`config.mk`:
```
export PLATFORM = ihp-sg13g2
export DESIGN_NAME = dmem_arbiter
export DESIGN_NICKNAME = d
export VERILOG_FILES = /design/src/rtl/dmem_arbiter.sv
export SDC_FILE = /design/constraint.sdc
export NUM_CORES = 1
export LEC_CHECK = 0
export ABC_AREA = 1
export BUFFER_PORTS_ARGS = -buffer_cell sg13g2_buf_1
export CAP_MARGIN = 20
export CORE_ASPECT_RATIO = 1.4
export CORE_MARGIN = 25
export CORE_UTILIZATION = 40
export CTS_CLUSTER_SIZE = 4
export DETAILED_ROUTE_END_ITERATION = 6
export GPL_TIMING_DRIVEN = 1
export PLACE_DENSITY = 0.74
export SLEW_MARGIN = 25
export SYNTH_ARGS = -nofsm -noshare
export SYNTH_HDL_FRONTEND = slang
export SYNTH_SLANG_ARGS = --single-unit
```
`constraint.sdc`:
```
create_clock -name clk -period 2.3 [get_ports clk]
set_clock_uncertainty 0.05 [all_clocks]
set_input_delay 0.115 -clock clk [delete_from_list [all_inputs] [get_ports clk]]
set_output_delay 0.115 -clock clk [all_outputs]
set_load 0.01 [all_outputs]
```
`src/rtl/dmem_arbiter.sv`:
```
// dmem_arbiter: round-robin arbiter that shares one single-port data memory
// between the main core (port A) and the io/monitor core (port B). Read data
// is tagged back to the issuing port. A saturating counter records cycles
// in which both ports competed.
module dmem_arbiter #(
  parameter int AW = 8,
  parameter int DW = 8,
  parameter int CW = 16
) (
  input  logic          clk,
  input  logic          reset_n,
  input  logic          a_req,
  input  logic          a_we,
  input  logic [AW-1:0] a_addr,
  input  logic [DW-1:0] a_wdata,
  output logic          a_gnt,
  output logic          a_rvalid,
  output logic [DW-1:0] a_rdata,
  input  logic          b_req,
  input  logic          b_we,
  input  logic [AW-1:0] b_addr,
  input  logic [DW-1:0] b_wdata,
  output logic          b_gnt,
  output logic          b_rvalid,
  output logic [DW-1:0] b_rdata,
  input  logic          a_block,
  output logic          mem_en,
  output logic          mem_we,
  output logic [AW-1:0] mem_addr,
  output logic [DW-1:0] mem_wdata,
  input  logic [DW-1:0] mem_rdata,
  output logic [CW-1:0] conflicts,
  input  logic          clr_conflicts
);

  localparam logic [CW-1:0] CNT_MAX = {CW{1'b1}};
  localparam logic [CW-1:0] CNT_ONE = CW'(1);

  logic          ra;
  logic          rb;
  logic          grant_a;
  logic          grant_b;
  logic          last_reg;      // port granted most recently: 0 = A, 1 = B
  logic          rd_a_reg;
  logic          rd_b_reg;
  logic [CW-1:0] conflicts_reg;

  // Effective requests and round-robin grant; reset forces every grant low
  // so the memory is never strobed while reset_n is asserted.
  always_comb begin
    ra      = a_req & ~a_block;
    rb      = b_req;
    grant_a = reset_n & ra & (~rb | last_reg);
    grant_b = reset_n & rb & (~ra | ~last_reg);
  end

  assign a_gnt = grant_a;
  assign b_gnt = grant_b;

  // Memory request mux: the granted port drives the memory, idle drives zeros.
  always_comb begin
    mem_en    = 1'b0;
    mem_we    = 1'b0;
    mem_addr  = '0;
    mem_wdata = '0;
    if (grant_a) begin
      mem_en    = 1'b1;
      mem_we    = a_we;
      mem_addr  = a_addr;
      mem_wdata = a_wdata;
    end else if (grant_b) begin
      mem_en    = 1'b1;
      mem_we    = b_we;
      mem_addr  = b_addr;
      mem_wdata = b_wdata;
    end
  end

  // Round-robin state: remember which port was granted last.
  always_ff @(posedge clk or negedge reset_n) begin
    if (!reset_n) begin
      last_reg <= 1'b1;
    end else if (grant_a) begin
      last_reg <= 1'b0;
    end else if (grant_b) begin
      last_reg <= 1'b1;
    end
  end

  // Read tag pipe: marks which port owns the memory data next cycle.
  always_ff @(posedge clk or negedge reset_n) begin
    if (!reset_n) begin
      rd_a_reg <= 1'b0;
      rd_b_reg <= 1'b0;
    end else begin
      rd_a_reg <= grant_a & ~a_we;
      rd_b_reg <= grant_b & ~b_we;
    end
  end

  assign a_rvalid = rd_a_reg;
  assign b_rvalid = rd_b_reg;
  assign a_rdata  = rd_a_reg ? mem_rdata : '0;
  assign b_rdata  = rd_b_reg ? mem_rdata : '0;

  // Saturating conflict counter; a clear wins over a same-cycle conflict.
  always_ff @(posedge clk or negedge reset_n) begin
    if (!reset_n) begin
      conflicts_reg <= '0;
    end else if (clr_conflicts) begin
      conflicts_reg <= '0;
    end else if (ra && rb && (conflicts_reg != CNT_MAX)) begin
      conflicts_reg <= conflicts_reg + CNT_ONE;
    end
  end

  assign conflicts = conflicts_reg;

endmodule

```
==> results of run 1 <==
## power groups by stage
stage                     Sequential (mW)  Combinational, mW  Clock [mW]
final                               0.458             0.0924       0.153
after floorplan                     0.464             0.0412           0
after detailed placement            0.463             0.0920           0
after CTS                           0.458             0.0934       0.159
after global routing                0.458              0.105       0.172
after global placement              0.463             0.0910           0
## through the flow
stage,instances,hold slack [ns],worst slack (ns)
floorplan,233,0.121,0.626
global placement,341,0.196,0.364
detailed placement,341,0.201,0.267
CTS,348,0.00693,0.252
global route,348,0.00819,0.0162
finish,348,0.0148,0.247
## layout by cell type, fill, tap and decap left out
cell | synthesis | final
a21oi_1 | 3 | 3
and2_1 | 1 | 1
buf_1 | 7 | 117
buf_4 | 1 | 5
dfrbpq_1 | 19 | 19
dlygate4sd3_1 | 0 | 1
inv_1 | 53 | 54
nand2_1 | 69 | 69
nand2_2 | 3 | 3
nand3_1 | 16 | 16
nand4_1 | 3 | 3
nor2_1 | 20 | 20
nor2b_1 | 1 | 1
nor3_1 | 14 | 14
nor3_2 | 3 | 3
nor4_1 | 1 | 1
o21ai_1 | 18 | 18
## path summary, 6_finish.rpt
kind	endpoint	slack [ns]	depth (start not counted)
min reg2reg	conflicts[15]	0.24	2
max reg2reg	conflicts[11]	0.25	12
min	b_rvalid	0.01	2
max in group asynchronous	conflicts[13]	1.44	4
max	conflicts[11]	0.25	12
min in group asynchronous	last_reg	0.28	2
## layout make-up
type                            instances  area (sq um)  share of cell area
Multi-Input combinational cell        152          1250               0.367
Inverter                               53           288              0.0845
Clock buffer                            5          72.6              0.0213
Clock inverter                          1          5.44             0.00159
Sequential cell                        19           931               0.273
Timing Repair Buffer                  118           865               0.253
## synth_stat cells (all sizes together)
cell type  number
a21oi           3
and2            1
buf             9
dfrbpq         19
inv            53
nand2          72
nand3          16
nand4           3
nor2           20
nor2b           1
nor3           17
nor4            1
o21ai          18
## routing by layer
metal	track usage	vias up	wire length (um)
Metal3	0.0990	14	3340
Metal1	-	953	-
Metal2	0.139	637	3780
Metal4	0	0	152
Metal5	0	-	0
## kinds of logic after synthesis
kind of cell	share of synthesized area
AOI/OAI and AO/OA	0.0748
buffers and inverters	0.143
DFF	0.366
and+or+nand+nor	0.417
==> impl_metrics.py, run 1 <==
metrics = {
    "routing": {
        "antenna_left": 0,
        "drt_iter0_drc": 110,
        "avgRoutedWirePerCell_um": 20.9,
        "via_per_inst": 4.61,
        "dr.pass1.iters": 4,
        "drc": 0,
        "dr_total_vias": 1604,
        "totalWireLength_um": 7270,
    },
    "setup_path": {
        "endpoint_kind": "flip-flop",
        "crit_chain": "nand2_2 > nor3_2 > nand4_1 > nor3_2 > nand4_1 > nor3_2 > nand3_1 > nand2_2 > buf_1 > buf_1 > nand3_1 > nand2_1",
        "path_buf_inv": 2,
        "critPathKind": "reg2reg",
        "required_ns": 2.31,
        "critPathLaunchType": "flip-flop",
        "setup.worst_path.start": "conflicts[0]",
        "worst-endpoint-arrival_ns": 2.07,
        "cp_slowest_cell": "nand4_1",
        "reg2reg_from": "conflicts[0]",
        "critPathMaxStageDelay_ns": 0.24,
        "cp_top_family": "simple AND/OR/NAND/NOR gates",
        "cp_max_fo": 8,
        "crit_path_frequent_cell": "nor3_2",
    },
    "sta": {
        "tns_ns": 0,
        "fmax_mhz": 487,
        "period_share": 0.893,
        "drv_fanout": 0,
        "rsz0062_at_grt": "false",
        "relSlewSlack": 0.910,
        "finalMaxSlewViolations": 0,
        "hold_viol_final": 0,
        "min_period_ns": 2.05,
        "setup_viol": 0,
        "tightest_slew_ns": 0.226,
    },
    "yosys": {
        "yosysWarnings": 1,
        "synthTopCellsByArea": "dfrbpq_1, nand2_1, inv_1",
        "ys_seq_area_frac": 0.366,
        "syn_avg_cell_area_sq_um": 10.9,
        "synthesis.nets": 281,
        "synth_cells": 233,
        "syn_area_sq_um": 2550,
        "synth_top_cell_by_area": "dfrbpq_1",
        "ys_seq_elements": 19,
        "synth_top_area_share": 0.366,
        "synth_cell_types": 17,
    },
    "grt": {
        "overflow": 0,
        "antenna_found_initial": 0,
        "grt_first_pass_wirelength_um": 10900,
        "track_usage": 0.0585,
        "grt_max_degree": 9,
        "first_global_vias": 1618,
    },
    "clocking": {
        "clk_pin_slew_ns": 0.04,
        "clk_latency_ns": 0.18,
        "clockRootBuffer": "buf_4",
        "clockBufferDepth": 2,
        "numCtsBuffers": 5,
        "htreeDepth": 2,
        "cts_tree": "done",
        "cts.sinks": 19,
        "cts_hold_buf": 1,
        "post-cts-setup-buffers": 0,
        "cts_resized": 0,
    },
    "final_layout": {
        "design_area_sq_um": 3410,
        "syn2layout_area_growth_pct": 34.1,
        "fillers": 362,
        "post-route-util": 0.564,
        "n_antenna_cell": 0,
        "drive_above_1_share": 0.0316,
        "nets": 397,
        "largest_register_ffs": 16,
    },
    "pwr": {
        "p_per_area_nw_per_um2": 206,
        "p_switching_uw": 132,
        "power.total_uw": 703,
        "seqPwrFrac": 0.651,
        "p_sw_frac": 0.187,
        "pwr-share-clk": 0.218,
        "p_int_uw": 571,
        "ir_drop_v": 0.00233,
        "combPwrFrac": 0.131,
        "p_leak_nw": 176,
    },
    "placed_design": {
        "io_buffers": 101,
        "place.gp.congestion": 0.590,
        "dp_hpwl_um": 6410,
        "post_dp_cell_area_sq_um": 3320,
    },
    "die": {
        "die_area_sq_um": 17000,
        "die_h_um": 144,
        "core_area_sq_um": 6050,
        "row_count": 24,
        "nWellTaps": 0,
        "fp.dieW_um": 117,
        "io_pins": 102,
        "initial_utilization": 0.421,
    },
    "flow_run": {
        "drv_cap": 0,
    },
    "min_path": {
        "hold_start": "b_we",
        "hp-class": "in2reg",
    },
    "outcome": {
        "status": "complete, no violations",
    },
}
Power figures use the tool's default switching activity.
==> run 2: changes to the inputs <==
==> constraint.sdc (replaced) <==
create_clock -name clk -period 2.61 [get_ports clk]
set_clock_uncertainty 0.05 [all_clocks]
set_input_delay 0.1305 -clock clk [delete_from_list [all_inputs] [get_ports clk]]
set_output_delay 0.1305 -clock clk [all_outputs]
set_load 0.01 [all_outputs]
==> run 2 against run 1 <==
  * Flip-flop and latch count stayed put
  * Fmax is 1.1% lower
  * Critical path depth stayed put
  * Power is 13% lower
  * Clock-buffer cell count stayed put
  * Utilization is 0.39 points lower
  * Critical path type unchanged
  * Critical endpoint unchanged
==> impl_metrics.py, run 2 (synthesized netlist as in run 1, its figures left out) <==
metrics = {
    "clocking": {
        "cts.sinks": 19,
        "clockRootBuffer": "buf_4",
        "cts_tree": "done",
        "numCtsBuffers": 5,
        "htreeDepth": 2,
        "cts_resized": 0,
        "cts_hold_buf": 0,
        "clockBufferDepth": 2,
        "post-cts-setup-buffers": 0,
        "clk_pin_slew_ns": 0.04,
        "clk_latency_ns": 0.18,
    },
    "routing": {
        "wl_metal3_um": 3420,
        "highest_layer": "Metal4",
        "antenna_left": 0,
        "dr.pass1.iters": 4,
        "avgRoutedWirePerCell_um": 21.0,
        "drt_iter0_drc": 70,
        "drc": 0,
        "via_per_inst": 4.78,
        "totalWireLength_um": 7250,
        "wl_metal2_um": 3740,
        "wl_metal4_um": 99,
        "dr_total_vias": 1655,
    },
    "placed_design": {
        "place_worst_setup_slack_ns": 0.551,
        "dp_hpwl_um": 6420,
        "placedCellCount": 340,
        "io_buffers": 101,
        "place.gp.congestion": 0.591,
        "post_dp_cell_area_sq_um": 3310,
    },
    "final_layout": {
        "layout_common_cells": "buf_1, nand2_1, inv_1",
        "n_antenna_cell": 0,
        "design_area_sq_um": 3390,
        "nets": 395,
        "post-route-util": 0.560,
        "drive_above_1_share": 0.0318,
        "final_common_cell": "buf_1",
        "largest_register_ffs": 16,
        "stdcell_count": 346,
        "syn2layout_area_growth_pct": 33.2,
    },
    "min_path": {
        "whs_path_depth": 2,
        "hold_start": "b_we",
        "hp-class": "in2reg",
    },
    "sta": {
        "hold_viol_final": 0,
        "relSlewSlack": 0.911,
        "min_period_ns": 2.08,
        "period_share": 0.795,
        "tightest_slew_ns": 0.222,
        "worst_slack_ns": 0.535,
        "finalHoldWorstSlack_ns": 0.0261,
        "tns_ns": 0,
        "drv_fanout": 0,
        "setup_viol": 0,
        "fmax_mhz": 482,
        "rsz0062_at_grt": "false",
        "finalMaxSlewViolations": 0,
    },
    "flow_run": {
        "drv_cap": 0,
    },
    "die": {
        "core_area_sq_um": 6050,
        "die_area_sq_um": 17000,
        "nWellTaps": 0,
        "io_pins": 102,
        "row_count": 24,
        "fp.dieW_um": 117,
        "initial_utilization": 0.421,
        "die_h_um": 144,
    },
    "setup_path": {
        "cp_max_fo": 8,
        "worst-endpoint-arrival_ns": 2.09,
        "r2r_cells": 12,
        "required_ns": 2.62,
        "critPathKind": "reg2reg",
        "critPathLaunchType": "flip-flop",
        "setup.worst_path.start": "conflicts[0]",
        "endpoint_kind": "flip-flop",
        "reg2reg_from": "conflicts[0]",
    },
    "pwr": {
        "p_per_area_nw_per_um2": 181,
        "ir_drop_v": 0.00513,
        "p_leak_nw": 175,
        "power.total_uw": 615,
    },
    "grt": {
        "grt_max_degree": 9,
        "track_usage": 0.0584,
        "overflow": 0,
        "antenna_found_initial": 0,
        "grt_first_pass_wirelength_um": 10800,
        "first_global_vias": 1608,
    },
    "outcome": {
        "status": "complete, no violations",
    },
}
-- run 2: area by class of cell --
| type | count | area, sq um |
|---|---|---|
| Fill cell | 368 | 2660 |
| Multi-Input combinational cell | 152 | 1250 |
| Timing Repair Buffer | 116 | 842 |
| Sequential cell | 19 | 931 |
| Inverter | 53 | 288 |
| Clock buffer | 5 | 72.6 |
| Clock inverter | 1 | 5.44 |
-- run 2: report_power, final --
group	internal [mW]	switching [mW]	total (mW)
combinational	0.0306	0.0494	0.0800
clock	0.0713	0.0598	0.131
sequential	0.401	0.00298	0.404
-- run 2: worst paths after layout --
check	end	slack, ns
worst max-delay path	conflicts[11]	0.53
worst min-delay path	b_rvalid	0.03
worst min register to register	conflicts[15]	0.25
worst max register to register	conflicts[11]	0.53
min in group asynchronous	conflicts[15]	0.18
max in group asynchronous	conflicts[11]	1.81
-- run 2: critical path, stage by stage (launching register included) --
cell and delay (ns):
dfrbpq_1 0.22, nand2_2 0.09, nor3_2 0.14, nand4_1 0.22, nor3_2 0.17, nand4_1 0.24
nor3_2 0.15, nand3_1 0.14, nand2_2 0.06, buf_1 0.16, buf_1 0.18, nand3_1 0.09
nand2_1 0.05
-- run 2: layer usage --
metal | up-vias | track usage
Metal4 | 0 | 0
Metal5 | - | 0
Metal3 | 23 | 0.0977
Metal1 | 948 | -
Metal2 | 684 | 0.140
==> run 3: changes to the inputs <==
--- a/config.mk
+++ b/config.mk
@@ -14,7 +14,7 @@
 export CTS_CLUSTER_SIZE = 4
 export DETAILED_ROUTE_END_ITERATION = 6
 export GPL_TIMING_DRIVEN = 1
-export PLACE_DENSITY = 0.74
+export PLACE_DENSITY = 0.77
 export SLEW_MARGIN = 25
 export SYNTH_ARGS = -nofsm -noshare
 export SYNTH_HDL_FRONTEND = slang
==> constraint.sdc (replaced) <==
create_clock -name clk -period 1.85 [get_ports clk]
set_clock_uncertainty 0.05 [all_clocks]
set_input_delay 0.0925 -clock clk [delete_from_list [all_inputs] [get_ports clk]]
set_output_delay 0.0925 -clock clk [all_outputs]
set_load 0.01 [all_outputs]
==> run 3 against run 2 <==
  * Global-route usage up 0.15 points
  * Routed wire length up 3.0%
  * Utilization up 1.7 points
  * Clock power up 46%
  * Final cell count up 3.2%
  * Via count up 1.4%
  * Die area unchanged
  * Non-clock buffer count up 11
  * Worst hold slack better by 0.11 ns
  * Sequential share of layout area down 0.76 points
==> impl_metrics.py, run 3 (synthesized netlist as in run 1, its figures left out) <==
metrics = {
    "grt": {
        "grt_first_pass_wirelength_um": 11100,
        "overflow": 0,
        "grt_max_degree": 9,
        "antenna_found_initial": 0,
        "first_global_vias": 1601,
        "track_usage": 0.0598,
    },
    "die": {
        "row_count": 24,
        "nWellTaps": 0,
        "fp.dieW_um": 117,
        "die_area_sq_um": 17000,
        "initial_utilization": 0.421,
        "core_area_sq_um": 6050,
        "io_pins": 102,
        "die_h_um": 144,
    },
    "routing": {
        "avgRoutedWirePerCell_um": 20.9,
        "via_per_inst": 4.70,
        "totalWireLength_um": 7470,
        "dr.pass1.iters": 4,
        "drc": 0,
        "drt_iter0_drc": 69,
        "antenna_left": 0,
        "dr_total_vias": 1678,
    },
    "final_layout": {
        "fillers": 368,
        "largest_register_ffs": 16,
        "layout_common_cells": "buf_1, nand2_1, inv_1",
        "drive_above_1_share": 0.0392,
        "n_antenna_cell": 0,
        "nets": 406,
        "final_common_cell": "buf_1",
        "syn2layout_area_growth_pct": 37.3,
    },
    "sta": {
        "drv_fanout": 0,
        "min_period_ns": 1.70,
        "rsz0062_at_grt": "false",
        "tns_ns": 0,
        "worst_slack_ns": 0.148,
        "hold_viol_final": 0,
        "finalMaxSlewViolations": 0,
        "relSlewSlack": 0.908,
        "setup_viol": 0,
        "period_share": 0.920,
        "fmax_mhz": 588,
        "tightest_slew_ns": 0.230,
    },
    "pwr": {
        "p_leak_nw": 170,
        "pwr-share-clk": 0.217,
        "p_int_uw": 713,
        "p_switching_uw": 165,
        "seqPwrFrac": 0.649,
        "ir_drop_v": 0.00266,
        "p_per_area_nw_per_um2": 251,
        "combPwrFrac": 0.134,
        "power.total_uw": 878,
        "p_sw_frac": 0.188,
    },
    "placed_design": {
        "dp_hpwl_um": 6400,
        "place_worst_setup_slack_ns": 0.145,
        "place.gp.congestion": 0.582,
        "io_buffers": 101,
    },
    "setup_path": {
        "critPathLaunchType": "flip-flop",
        "cp_max_fo": 6,
        "critPathKind": "reg2reg",
        "required_ns": 1.87,
        "worst-endpoint-arrival_ns": 1.72,
        "endpoint_kind": "flip-flop",
    },
    "min_path": {
        "hp-class": "in2reg",
    },
    "outcome": {
        "status": "complete, no violations",
    },
    "clocking": {
        "clk_latency_ns": 0.19,
        "clk_pin_slew_ns": 0.04,
        "clockBufferDepth": 2,
        "clockRootBuffer": "buf_4",
        "htreeDepth": 2,
        "cts_tree": "done",
        "numCtsBuffers": 5,
        "cts.sinks": 19,
    },
    "flow_run": {
        "drv_cap": 0,
    },
}
run 3: cell types whose count changed in the layout (fill, tap and decap cells not counted), sizes merged:
cell,previous run,this run
dlygate4sd3,0,2
buf,121,130
run 3: timing repair:
| action | in CTS | in global routing |
|---|---|---|
| setup buffers | 0 | 5 |
| hold endpoints to repair | 2 | 0 |
| hold buffers | 2 | 0 |
| resized for setup | 0 | 2 |
| endpoints found under the setup margin | 0 | 15 |
run 3: power groups by stage:
stage,logic (mW),clock network [mW],registers (mW)
2_1_floorplan,0.0512,0,0.577
3_3_place_gp,0.113,0,0.576
3_5_place_dp,0.115,0,0.576
4_1_cts,0.118,0.197,0.569
5_1_grt,0.133,0.211,0.570
6_report,0.118,0.191,0.570
run 3: worst paths after layout:
check / startpoint / slack [ns] / end / depth (start not counted)
setup / recovery: conflicts[1] / 0.15 / conflicts[10] / 12
hold / removal: clr_conflicts / 0.14 / conflicts[13] / 4
setup reg to reg: conflicts[1] / 0.15 / conflicts[10] / 12
hold reg to reg: conflicts[15] / 0.25 / conflicts[15] / 2
max in group asynchronous: reset_n / 1.06 / conflicts[12] / 3
min in group asynchronous: reset_n / 0.15 / conflicts[15] / 1
run 3: metal layers:
metal | wire length, um | share of wire | GRT usage
Metal2 | 4010 | 0.54 | 0.149
Metal3 | 3350 | 0.45 | 0.0960
Metal4 | 102 | 0.014 | 0
Metal5 | 2 | 0.00027 | 0
run 3: cell type report:
cell class	instances	area [sq um]	area share
multi-input cells	152	1250	0.358
inverters	53	288	0.0826
repair buffers	127	943	0.270
flip-flops and latches	19	933	0.267
clock buffers	5	72.6	0.0208
clock inverters	1	5.44	0.00156
run 3: critical path: stages, from the launching register on:
cell and delay (ns):
dfrbpq_1 0.22, nand2_2 0.08, nor3_2 0.12, nand4_1 0.20, nor3_2 0.11, nand4_1 0.15, nor3_2 0.13, nand3_1 0.14
nand2_2 0.07, nand2_2 0.10, buf_2 0.13, nand2_1 0.04, nand2_1 0.05
run 3: through the flow:
stage                     area [sq um]  hold WS, ns  utilization  instances
after CTS                         3450        0.132        0.571        352
after detailed placement          3340        0.178        0.552        344
after global placement            3340        0.174        0.552        344
final                             3490        0.136        0.577        357
after floorplan                   2550       0.0984            -        233
after global routing              3490        0.154        0.577        357
